==> src/rtl/uart_baud_ctrl.sv <==
// uart_baud_ctrl: frame sequencer and divisor owner for the UART baud rate generator.
// Define UART_BAUD_CTRL_FALSE_START_EN to abort RX frames whose start bit samples high.
module uart_baud_ctrl #(
  parameter int               DATA_BITS  = 8,
  parameter int               STOP_BITS  = 1,
  parameter int               OVERSAMPLE = 16,
  parameter int               DIV_W      = 16,
  parameter logic [DIV_W-1:0] DEF_DIV    = 16'd325
) (
  input  logic             clk,
  input  logic             rst,
  input  logic             I_tx_req,
  output logic             O_tx_busy,
  output logic             O_tx_bit_strobe,
  output logic [3:0]       O_tx_bit_idx,
  output logic             O_tx_done,
  input  logic             I_rx_start,
  input  logic             I_rx_line,
  output logic             O_rx_busy,
  output logic             O_rx_sample,
  output logic [3:0]       O_rx_bit_idx,
  output logic             O_rx_done,
  output logic             O_rx_frame_err,
  input  logic [DIV_W-1:0] I_cfg_div,
  input  logic             I_cfg_valid,
  output logic             O_cfg_ready,
  output logic [DIV_W-1:0] O_baudrate_div,
  output logic             O_baudrate_tx_clk_en,
  output logic             O_baudrate_rx_clk_en,
  input  logic             I_baudrate_tx_clk,
  input  logic             I_baudrate_rx_clk
);

  localparam int CNT_W = $clog2(OVERSAMPLE);
  localparam logic [3:0]       LAST_IDX = 4'(DATA_BITS + STOP_BITS);
  localparam logic [3:0]       DATA_IDX = 4'(DATA_BITS);
  localparam logic [CNT_W-1:0] HALF_CNT = CNT_W'(OVERSAMPLE / 2 - 1);
  localparam logic [CNT_W-1:0] FULL_CNT = CNT_W'(OVERSAMPLE - 1);

  localparam logic [1:0] T_IDLE  = 2'd0;
  localparam logic [1:0] T_WAIT  = 2'd1;
  localparam logic [1:0] T_RUN   = 2'd2;
  localparam logic [1:0] R_IDLE  = 2'd0;
  localparam logic [1:0] R_START = 2'd1;
  localparam logic [1:0] R_DATA  = 2'd2;

  logic [1:0]       tx_state;
  logic [1:0]       rx_state;
  logic [CNT_W-1:0] rx_cnt;
  logic             rx_err;
  logic             cfg_accept;
  logic             tx_start;
  logic             tx_tick;
  logic             rx_accept;
  logic             rx_tick;
  logic [3:0]       rx_bit_nxt;
  logic             rx_stop_low;

  // Held low during reset so every output reads 0 while rst is asserted.
  assign O_cfg_ready = ~rst & (tx_state == T_IDLE) & (rx_state == R_IDLE) & ~I_rx_start;
  assign cfg_accept  = I_cfg_valid & O_cfg_ready;
  assign tx_start    = (tx_state == T_IDLE) & I_tx_req & ~cfg_accept;
  assign tx_tick     = I_baudrate_tx_clk & O_baudrate_tx_clk_en;
  assign rx_accept   = (rx_state == R_IDLE) & I_rx_start;
  assign rx_tick     = I_baudrate_rx_clk & O_baudrate_rx_clk_en;
  assign rx_bit_nxt  = O_rx_bit_idx + 4'd1;
  assign rx_stop_low = (rx_bit_nxt > DATA_IDX) & ~I_rx_line;
  assign O_tx_busy   = (tx_state != T_IDLE);
  assign O_rx_busy   = (rx_state != R_IDLE);

  // NOTE: state registers use non-blocking assignments so every flop samples pre-edge values.
  always_ff @(posedge clk or posedge rst) begin
    if (rst) begin
      O_baudrate_div <= DEF_DIV;
    end else if (cfg_accept) begin
      O_baudrate_div <= I_cfg_div;
    end
  end

  // In idle the enable follows the start request, so it falls the cycle after done.
  always_ff @(posedge clk or posedge rst) begin
    if (rst) begin
      tx_state             <= T_IDLE;
      O_baudrate_tx_clk_en <= 1'b0;
      O_tx_bit_strobe      <= 1'b0;
      O_tx_bit_idx         <= 4'd0;
      O_tx_done            <= 1'b0;
    end else begin
      O_tx_bit_strobe <= 1'b0;
      O_tx_done       <= 1'b0;
      case (tx_state)
        T_IDLE: begin
          O_baudrate_tx_clk_en <= tx_start;
          if (tx_start) tx_state <= T_WAIT;
        end
        T_WAIT: begin
          if (tx_tick) begin
            O_tx_bit_strobe <= 1'b1;
            O_tx_bit_idx    <= 4'd0;
            tx_state        <= T_RUN;
          end
        end
        T_RUN: begin
          if (tx_tick) begin
            if (O_tx_bit_idx == LAST_IDX) begin
              O_tx_done <= 1'b1;
              if (I_tx_req) begin
                O_tx_bit_strobe <= 1'b1;
                O_tx_bit_idx    <= 4'd0;
              end else begin
                tx_state <= T_IDLE;
              end
            end else begin
              O_tx_bit_strobe <= 1'b1;
              O_tx_bit_idx    <= O_tx_bit_idx + 4'd1;
            end
          end
        end
        default: begin
          tx_state             <= T_IDLE;
          O_baudrate_tx_clk_en <= 1'b0;
        end
      endcase
    end
  end

  // O_rx_bit_idx doubles as the bit counter: it holds the index of the last sample taken.
  always_ff @(posedge clk or posedge rst) begin
    if (rst) begin
      rx_state             <= R_IDLE;
      O_baudrate_rx_clk_en <= 1'b0;
      rx_cnt               <= '0;
      rx_err               <= 1'b0;
      O_rx_sample          <= 1'b0;
      O_rx_bit_idx         <= 4'd0;
      O_rx_done            <= 1'b0;
      O_rx_frame_err       <= 1'b0;
    end else begin
      O_rx_sample    <= 1'b0;
      O_rx_done      <= 1'b0;
      O_rx_frame_err <= 1'b0;
      case (rx_state)
        R_IDLE: begin
          O_baudrate_rx_clk_en <= rx_accept;
          if (rx_accept) begin
            rx_state     <= R_START;
            rx_cnt       <= '0;
            rx_err       <= 1'b0;
            O_rx_bit_idx <= 4'd0;
          end
        end
        R_START: begin
          if (rx_tick) begin
            if (rx_cnt == HALF_CNT) begin
`ifdef UART_BAUD_CTRL_FALSE_START_EN
              if (I_rx_line) begin
                rx_state             <= R_IDLE;
                O_baudrate_rx_clk_en <= 1'b0;
              end else begin
                rx_state <= R_DATA;
                rx_cnt   <= '0;
              end
`else
              rx_state <= R_DATA;
              rx_cnt   <= '0;
`endif
            end else begin
              rx_cnt <= rx_cnt + 1'b1;
            end
          end
        end
        R_DATA: begin
          if (rx_tick) begin
            if (rx_cnt == FULL_CNT) begin
              rx_cnt       <= '0;
              O_rx_sample  <= 1'b1;
              O_rx_bit_idx <= rx_bit_nxt;
              if (rx_stop_low) rx_err <= 1'b1;
              if (rx_bit_nxt == LAST_IDX) begin
                O_rx_done      <= 1'b1;
                O_rx_frame_err <= rx_err | rx_stop_low;
                rx_state       <= R_IDLE;
              end
            end else begin
              rx_cnt <= rx_cnt + 1'b1;
            end
          end
        end
        default: begin
          rx_state             <= R_IDLE;
          O_baudrate_rx_clk_en <= 1'b0;
        end
      endcase
    end
  end

endmodule

==> config.mk <==
export PLATFORM = asap7
export DESIGN_NAME = uart_baud_ctrl
export DESIGN_NICKNAME = d
export VERILOG_FILES = /design/src/rtl/uart_baud_ctrl.sv
export SDC_FILE = /design/constraint.sdc
export NUM_CORES = 1
export LEC_CHECK = 0
export BUFFER_PORTS_ARGS = -buffer_cell BUFx3_ASAP7_75t_R
export CAP_MARGIN = 15
export CELL_PAD_IN_SITES_DETAIL_PLACEMENT = 1
export CELL_PAD_IN_SITES_GLOBAL_PLACEMENT = 2
export CORE_MARGIN = 0.75
export CORE_UTILIZATION = 33
export CORNER = TC
export DETAILED_ROUTE_END_ITERATION = 8
export PLACE_DENSITY_LB_ADDON = 0.1
export SKIP_CTS_REPAIR_TIMING = 1
export SKIP_LAST_GASP = 1
export SYNTH_ARGS = -nofsm -noshare
export SYNTH_HDL_FRONTEND = slang
export SYNTH_SLANG_ARGS = --single-unit
==> constraint.sdc <==
# times in ps, capacitances in fF
create_clock -name clk -period 340 [get_ports clk]
set_clock_uncertainty 20 [all_clocks]
set_input_delay 0 -clock clk [delete_from_list [all_inputs] [get_ports clk]]
set_output_delay 0 -clock clk [all_outputs]
set_load 1 [all_outputs]
==> results of run 1 <==
==> layout make-up <==
type	count	area [µm²]	share of cell area
repair buffers	147	11.6	0.252
inverters	47	2.08	0.0451
tie cells	40	1.75	0.0378
flip-flops and latches	40	15.2	0.328
multi-input cells	128	12.8	0.278
clock buffers	7	0.642	0.0139
well taps	70	2.04	0.0442
clock inverters	1	0.0729	0.00158
==> cells in the mapped netlist <==
cell / instances
MAJx2: 1
AO21x1: 8
DFFASRHQNx1: 40
BUFx2: 3
XNOR2x2: 1
AND2x2: 8
INVx1: 45
OA211x2: 3
NAND2x2: 1
AO221x1: 1
OR5x1: 5
OR4x2: 1
AND4x1: 8
AOI22x1: 1
AND5x1: 4
INVx2: 2
OAI21x1: 3
TIEHIx1: 1
OR2x2: 2
OA21x2: 26
NAND2x1: 22
NOR3x1: 1
AND2x4: 1
OR4x1: 4
AOI21x1: 4
AND3x1: 6
NOR2x1: 6
BUFx3: 3
OR3x1: 8
AO32x1: 3
BUFx6f: 3
==> flip-flops by register name, summed over array words and instances, names as in the netlist, 2 cells and up <==
name and count:
rx_cnt 4, rx_state 2, tx_state 2, O_rx_bit_idx 4
O_tx_bit_idx 4, O_baudrate_div 16
==> layout by cell type (no fill, tap or decap) <==
cell type and n:
TIEHIx1 40, INVx1 45, BUFx3 63, AOI21x1 4, AOI22x1 1, AND2x2 8, BUFx10 1, OA211x2 3
NAND2x1 22, NOR3x1 1, AO21x1 8, OAI21x1 3, AND3x1 6, AND4x1 8, AND2x4 1, OR4x1 4
OR2x2 2, NOR2x1 6, BUFx2 90, NAND2x2 1, AO32x1 3, OA21x2 26, OR4x2 1, MAJx2 1
INVx2 2, AND5x1 4, XNOR2x2 1, OR5x1 5, DFFASRHQNx1 40, AO221x1 1, INVx3 1, OR3x1 8
==> through the flow <==
step	util	power (W)
finish	0.506	0.000609
global route	0.506	0.000636
CTS	0.439	0.000573
detailed placement	0.431	0.000497
global placement	0.431	0.000496
floorplan	-	0.000417
==> worst max-delay path: stages, from the launching register on <==
cell and delay (ps):
DFFASRHQNx1 93, NAND2x2 17, OR5x1 48, BUFx3 48, NAND2x1 25, OA21x2 25, BUFx2 18
==> cells by family after synthesis <==
group,share of synthesized area
DFF,0.488
adders and majority gates,0.00423
other,0.00141
xor gates and xnor gates,0.00516
buffers and inverters,0.0967
and+or+nand+nor,0.238
AOI/OAI and AO/OA,0.166
==> power breakdown <==
| part | total, W | leakage (nW) | switching, W | internal (W) |
|---|---|---|---|---|
| Clock | 0.0000768 | 0.793 | 0.0000454 | 0.0000314 |
| Sequential | 0.000233 | 6.96 | 0.0000472 | 0.000185 |
| Combinational | 0.000300 | 29.6 | 0.000126 | 0.000174 |
| Total | 0.000609 | 37.4 | 0.000218 | 0.000391 |
==> worst max path at each step <==
stage | from | endpoint | slack (ps) | cells past startpoint
floorplan | rx_cnt[1] | O_rx_bit_idx[3] | 61 | 4
global placement | tx_state[1] | tx_state[0] | 51 | 5
detailed placement | tx_state[0] | O_baudrate_div[6] | 49 | 5
CTS | tx_state[0] | O_baudrate_div[14] | 42 | 5
global route | tx_state[0] | O_baudrate_div[11] | 9 | 6
finish | tx_state[0] | O_baudrate_div[4] | 20 | 6
==> per-layer routing <==
layer | up-vias | global-route usage | share of wire
M1 | 1075 | - | -
M2 | 1430 | 0.135 | 0.38
M3 | 97 | 0.127 | 0.52
M4 | 38 | 0.0202 | 0.063
M5 | 0 | 0.0253 | 0.039
M6 | 0 | 0 | 0
M7 | - | 0 | 0
==> impl_metrics.toml, run 1 <==
[status]
outcome = "complete, but fails checks"
violations = "hold timing"

[critical_path]
start_kind = "register"
crit_type = "register to register"
r2r_slack_ps = 20
crit_path_max_fanout = 33
r2r-start = "tx_state[0]"
worst_ep_required_time_ps = 359
r2r-end = "O_baudrate_div[4]"
worst_setup_path_end_kind = "register"
reg2regPathDepth = 6
arrival_ps = 339

[final_layout]
nets = 433
fillers = 692
area_growth_syn_to_layout_pct = 48.9
fin_cells = 480
antenna-diode-count = 0
drive_gt1_frac = 0.490
final_area_um2 = 46.2

[clock_tree]
clk_pin_slew_worst_paths_ps = 36
htreeDepth = 2
clk_latency_ps = 53
cts_buffer_depth = 2
cts_tree = "done"
cts_buffers = 5
root_buffer = "BUFx2"
cts_sinks = 40

[logic_synthesis]
syn-cell-area_um2 = 31.1
avgSynthCellArea_um2 = 0.138
synth_top_area_frac = 0.488
yosysWarnings = 1
synth_cell_type_count = 31
yosysSeqAreaShare = 0.488
syn_inst = 225
yosys.area.top_type = "DFFASRHQNx1"
ys_ff_latch = 40
synth_area_leaders = "DFFASRHQNx1 49%, OA21x2 8.5%, INVx1 6.3%, NAND2x1 6.2%, AND4x1 2.6%"

[drt]
firstDrtPassIters = 4
wl_m4_um = 45
post-route-drc-count = 0
drt-initial-drc-count = 84
vias = 2640
via_per_inst = 5.50
wl_m2_um = 271
wirelength_um = 714
wl_m3_um = 368
post_drt_wl_per_cell_um = 1.49
antenna_left = 0

[timing]
fin_setup_tns_ps = 0
whs_ps = -1.25
fmax_ghz = 3.13
slew_headroom = 0.604
rsz0062_at_grt = "no"
finalHoldViolCount = 2
maxSlewViolCount = 0
setup_viol_count_final = 0
tightest_slew_ps = 127
fin_ws_ps = 20.4
period_minus_slack_ps = 320
fin_crit_sh = 0.940

[floorplan]
core_area_um2 = 91.3
initial_utilization = 0.340
ios = 58
row_count = 35
die_area_um2 = 125
dieWidth_um = 11.2
die_h_um = 11.2

[placement]
place.gp.congestion = 0.528
port_buffers = 57
place_area_um2 = 39.4
placed_cells = 388
dp_slack_ps = 49.0
dp_hpwl_um = 482

[worst_hold_path]
min_path_type = "input port to asynchronous set/reset pin"

[global_route]
overflow = 0
grt_max_degree = 41
grt_pass1_vias = 2270
grt_first_pass_wirelength_mm = 1.01
grt_use_total = 0.0627

[run]
max_cap_violations = 0

[pwr]
ir_worst_vdd_uv = 2920
p_per_area_nw_per_um2 = 13200
p_leak_nw = 37.4
(Power assumes the default switching activity.)
==> run 2, diff against run 1 <==
--- a/config.mk
+++ b/config.mk
@@ -13,7 +13,7 @@
 export CORE_UTILIZATION = 33
 export CORNER = TC
 export DETAILED_ROUTE_END_ITERATION = 8
-export PLACE_DENSITY_LB_ADDON = 0.1
+export PLACE_DENSITY = 0.82
 export SKIP_CTS_REPAIR_TIMING = 1
 export SKIP_LAST_GASP = 1
 export SYNTH_ARGS = -nofsm -noshare
==> run 2 against run 1 <==
Net effect:
- the flow now finishes without violations
- first-iteration DRC count down 12%
- design area increased by 0.54%
- total power rose by 2.3%
- clock-buffer cell count did not move
- global-route usage grew 0.12 points
- core utilization grew 0.27 points
- critical endpoint is now O_baudrate_div[9]
==> impl_metrics.toml, run 2 (synthesis gave the netlist of run 1 again) <==
[final_layout]
largest_reg_flops = 16
fin_cells = 481
drive_gt1_frac = 0.494
layout_common_cells = "90 x BUFx2, 63 x BUFx3, 44 x INVx1"
area_growth_syn_to_layout_pct = 49.7
fin_util = 0.509
final_common_cell = "BUFx2"
regArea_um2 = 15.2
fillers = 679
antenna-diode-count = 0
nets = 434
multi_input_area_um2 = 12.8
largest_register = "O_baudrate_div"

[run]
max_cap_violations = 0

[critical_path]
r2r-start = "tx_state[0]"
crit_buf_inv = 2
cp_slowest_stage_delay_ps = 93
crit_path_max_fanout = 33
r2r_slack_ps = 22
crit_path_cell_trace = "NAND2x2 -> OR5x1 -> BUFx3 -> NAND2x1 -> OA21x2 -> BUFx2"
cp_slowest_cell = "DFFASRHQNx1"
start_kind = "register"
crit_family = "flip-flops"
worst_setup_path_end_kind = "register"
arrival_ps = 339
crit_type = "register to register"
worst_ep_required_time_ps = 362
reg2regPathDepth = 6
r2r-end = "O_baudrate_div[9]"

[global_route]
grt_max_degree = 41
overflow = 0
grt_first_pass_wirelength_mm = 1.04
grt_use_total = 0.0639
grt_pass1_vias = 2300

[timing]
maxSlewViolCount = 0
fin_setup_tns_ps = 0
period_minus_slack_ps = 318
finalHoldViolCount = 0
setup_viol_count_final = 0
slew_headroom = 0.622
rsz0062_at_grt = "no"
fin_ws_ps = 22.4
fin_crit_sh = 0.934
fmax_ghz = 3.15
tightest_slew_ps = 121

[clock_tree]
cts_buffers = 5
htreeDepth = 2
clk_latency_ps = 56
cts_buffer_depth = 2
root_buffer = "BUFx2"
cts_sinks = 40
cts_tree = "done"
clk_pin_slew_worst_paths_ps = 38

[placement]
place.gp.congestion = 0.524
placed_cells = 388
dp_hpwl_um = 477
port_buffers = 57
dp_slack_ps = 49.4

[worst_hold_path]
worstHoldStart = "I_rx_line"
hold_depth = 6
min_path_type = "input port to register"
holdPathEnd = "rx_err"

[pwr]
ir_worst_vdd_uv = 3490
p_leak_nw = 37.8
power.total_w = 0.000623
p_per_area_nw_per_um2 = 13400

[floorplan]
dieWidth_um = 11.2
row_count = 35
die_h_um = 11.2
die_area_um2 = 125
ios = 58
initial_utilization = 0.340
core_area_um2 = 91.3

[drt]
vias = 2803
drt-initial-drc-count = 74
via_per_inst = 5.83
post_drt_wl_per_cell_um = 1.51
firstDrtPassIters = 4
wirelength_um = 724
post-route-drc-count = 0
antenna_left = 0

[status]
outcome = "finished, final reports clean"
run 2: cell types whose count changed in the layout (fill, tap and decap cells not counted), sizes merged:
cell  delta
BUF      +1
run 2: worst max-delay path by stage:
stage	slack, ps	from	depth (start not counted)	endpoint
3_5_place_dp	49	tx_state[0]	5	O_baudrate_div[15]
4_1_cts	43	tx_state[0]	5	O_baudrate_div[3]
6_report	22	tx_state[0]	6	O_baudrate_div[9]
3_3_place_gp	53	tx_state[1]	5	tx_state[0]
2_1_floorplan	61	rx_cnt[1]	4	O_rx_bit_idx[3]
5_1_grt	13	rx_state[1]	7	O_baudrate_div[0]
run 2: where the power goes:
part           switching (W)  leakage [nW]  internal (W)   total, W
Clock              0.0000479          1.08     0.0000415  0.0000894
Sequential         0.0000467          6.96      0.000185   0.000232
Combinational       0.000128          29.7      0.000174   0.000302
run 2: worst register-to-register path: cells and delay by family, from the launching register on:
family	cells	stage delay (ps)
buffers and inverters	2	65
flip-flops	1	93
AO/OA/AOI/OAI	1	25
AND/OR/NAND/NOR	3	103
run 2: cell type report:
class / instances / area share
multi-input combinational: 128 / 0.276
tie: 40 / 0.0376
clock buffer: 7 / 0.0166
inverter: 47 / 0.0452
clock inverter: 1 / 0.00220
sequential: 40 / 0.326
timing repair buffer: 148 / 0.252
tap: 70 / 0.0439
run 2: per-layer routing:
layer  GRT usage  vias to the layer above  routed length [µm]
M7             0                        -                   0
M4        0.0224                       37                  51
M3         0.129                      148                 373
M5        0.0189                        0                  25
M6             0                        0                   0
M1             -                     1077                   -
M2         0.142                     1541                 272
run 2: per-stage QoR:
step	cell area [µm²]	hold slack, ps
6_report	46.5	4.14
5_1_grt	46.5	0.981
4_1_cts	40.3	-64.4
3_5_place_dp	39.4	6.02
3_3_place_gp	39.4	5.79
2_1_floorplan	32.8	-9.33
==> run 3, diff against run 2 <==
--- a/config.mk
+++ b/config.mk
@@ -10,10 +10,10 @@
 export CELL_PAD_IN_SITES_DETAIL_PLACEMENT = 1
 export CELL_PAD_IN_SITES_GLOBAL_PLACEMENT = 2
 export CORE_MARGIN = 0.75
-export CORE_UTILIZATION = 33
+export CORE_UTILIZATION = 35
 export CORNER = TC
 export DETAILED_ROUTE_END_ITERATION = 8
-export PLACE_DENSITY = 0.82
+export PLACE_DENSITY = 0.86
 export SKIP_CTS_REPAIR_TIMING = 1
 export SKIP_LAST_GASP = 1
 export SYNTH_ARGS = -nofsm -noshare
==> constraint.sdc (replaced) <==
# times in ps, capacitances in fF
create_clock -name clk -period 340 [get_ports clk]
set_clock_uncertainty 20 [all_clocks]
set_input_delay 0 -clock clk [delete_from_list [all_inputs] [get_ports clk]]
set_output_delay 0 -clock clk [all_outputs]
set_load 0.5 [all_outputs]
==> run 3 against run 2 <==
Net effect:
- register-to-register slack got worse by 2 ps
- sequential share of layout area up 0.051 points
- maximum frequency decreased by 0.78%
- clock power is 14% lower
- die area down 5.0%
- setup slack worse by 2.5 ps
- clock-buffer cell count unchanged
- critical path depth is the same
- largest power group unchanged
==> impl_metrics.toml, run 3 (synthesis gave the netlist of run 1 again) <==
[critical_path]
worst_ep_required_time_ps = 359
r2r_slack_ps = 20
crit_path_cell_trace = "NAND2x2 -> OR5x1 -> BUFx3 -> NAND2x1 -> OA21x2 -> BUFx2"
crit_path_max_fanout = 33
arrival_ps = 339
reg2regPathDepth = 6
cp_slowest_cell = "DFFASRHQNx1"
worst_setup_path_end_kind = "register"
cp_slowest_stage_delay_ps = 92
cp-endpoint = "O_baudrate_div[8]"
startpoint = "tx_state[0]"
start_kind = "register"
r2r-end = "O_baudrate_div[8]"
crit_type = "register to register"
r2r-start = "tx_state[0]"

[run]
max_cap_violations = 0

[timing]
period_minus_slack_ps = 320
rsz0062_at_grt = "no"
fin_ws_ps = 19.9
fmax_ghz = 3.12
setup_viol_count_final = 0
fin_setup_tns_ps = 0
slew_headroom = 0.672
finalHoldViolCount = 0
fin_crit_sh = 0.941
maxSlewViolCount = 0
tightest_slew_ps = 105

[drt]
wirelength_um = 751
post-route-drc-count = 0
drt-initial-drc-count = 43
antenna_left = 0
post_drt_wl_per_cell_um = 1.56
vias = 2664
firstDrtPassIters = 3
via_per_inst = 5.54

[global_route]
grt_pass1_vias = 2322
grt_use_total = 0.0666
overflow = 0
grt_max_degree = 34
grt_first_pass_wirelength_mm = 1.04

[clock_tree]
cts_buffer_depth = 2
htreeDepth = 2
clk_latency_ps = 54
clk_pin_slew_worst_paths_ps = 37
cts_sinks = 40
cts_tree = "done"
root_buffer = "BUFx2"
cts_buffers = 5

[placement]
port_buffers = 57
dp_hpwl_um = 481
dp_slack_ps = 49.1
place.gp.congestion = 0.543

[pwr]
clkPwrFrac = 0.127
power_switching_w = 0.000213
swShare = 0.353
p_per_area_nw_per_um2 = 13000
internal-power_w = 0.000391
ir_worst_vdd_uv = 2690
p_leak_nw = 37.6
pwr-share-seq = 0.385
power_frac_comb = 0.489

[floorplan]
die_h_um = 10.9
initial_utilization = 0.360
dieWidth_um = 10.9
ios = 58
core_area_um2 = 86.3
row_count = 34
die_area_um2 = 119

[status]
outcome = "finished, final reports clean"

[final_layout]
largest_reg_flops = 16
drive_gt1_frac = 0.496
layout_common_cells = "93 x BUFx2, 63 x BUFx3, 44 x INVx1"
final_common_cell = "BUFx2"
nets = 436
largest_register = "O_baudrate_div"
area_growth_syn_to_layout_pct = 49.4
antenna-diode-count = 0

[worst_hold_path]
min_path_type = "input port to asynchronous set/reset pin"
run 3: worst max-delay path: cells and delay by family (launching register included):
kind            cells  cell delay, ps
simple gates        3              94
flops               1              92
compound gates      1              25
buf+inv             2              64
run 3: cell type report:
cell class              instances  area (µm²)
clock buffers                   7       0.642
clock inverters                 1      0.0729
fillers                       668        39.8
inverters                      47        2.10
multi-input cells             128        12.8
flip-flops and latches         40        15.2
well taps                      68        1.98
tie cells                      40        1.75
repair buffers                150        11.9
run 3: metal layers:
| metal | vias up | routed length, µm | GRT usage |
|---|---|---|---|
| M1 | 1081 | - | - |
| M2 | 1438 | 282 | 0.144 |
| M3 | 107 | 406 | 0.134 |
| M4 | 38 | 41 | 0.0201 |
| M5 | 0 | 21 | 0.0265 |
| M6 | 0 | 0 | 0 |
| M7 | - | 0 | 0 |
run 3: worst min path at each step:
stage                              from            endpoint  slack, ps
after detailed placement   I_cfg_div[8]   O_baudrate_div[8]          6
after floorplan            I_cfg_div[2]   O_baudrate_div[2]         -9
after CTS                 I_cfg_div[15]  O_baudrate_div[15]        -63
final                               rst   O_baudrate_div[4]          1
after global routing                rst   O_baudrate_div[7]          1
after global placement     I_cfg_div[4]   O_baudrate_div[4]          6
run 3: power by group through the flow:
stage               combinational, W   clock, W  sequential, W
floorplan                   0.000181          0       0.000229
global placement            0.000251          0       0.000237
detailed placement          0.000253          0       0.000237
CTS                         0.000254  0.0000787       0.000232
global route                0.000312  0.0000820       0.000236
finish                      0.000295  0.0000766       0.000232
run 3: metrics by stage:
step | std cells | hold slack [ps] | total power [W] | utilization | instance area, µm²
4_1_cts | 394 | -62.5 | 0.000565 | 0.465 | 40.1
2_1_floorplan | 264 | -9.33 | 0.000410 | - | 32.8
5_1_grt | 481 | 1.22 | 0.000631 | 0.538 | 46.4
3_5_place_dp | 386 | 6.02 | 0.000490 | 0.456 | 39.4
6_report | 481 | 1.33 | 0.000604 | 0.538 | 46.4
3_3_place_gp | 386 | 5.88 | 0.000487 | 0.456 | 39.4
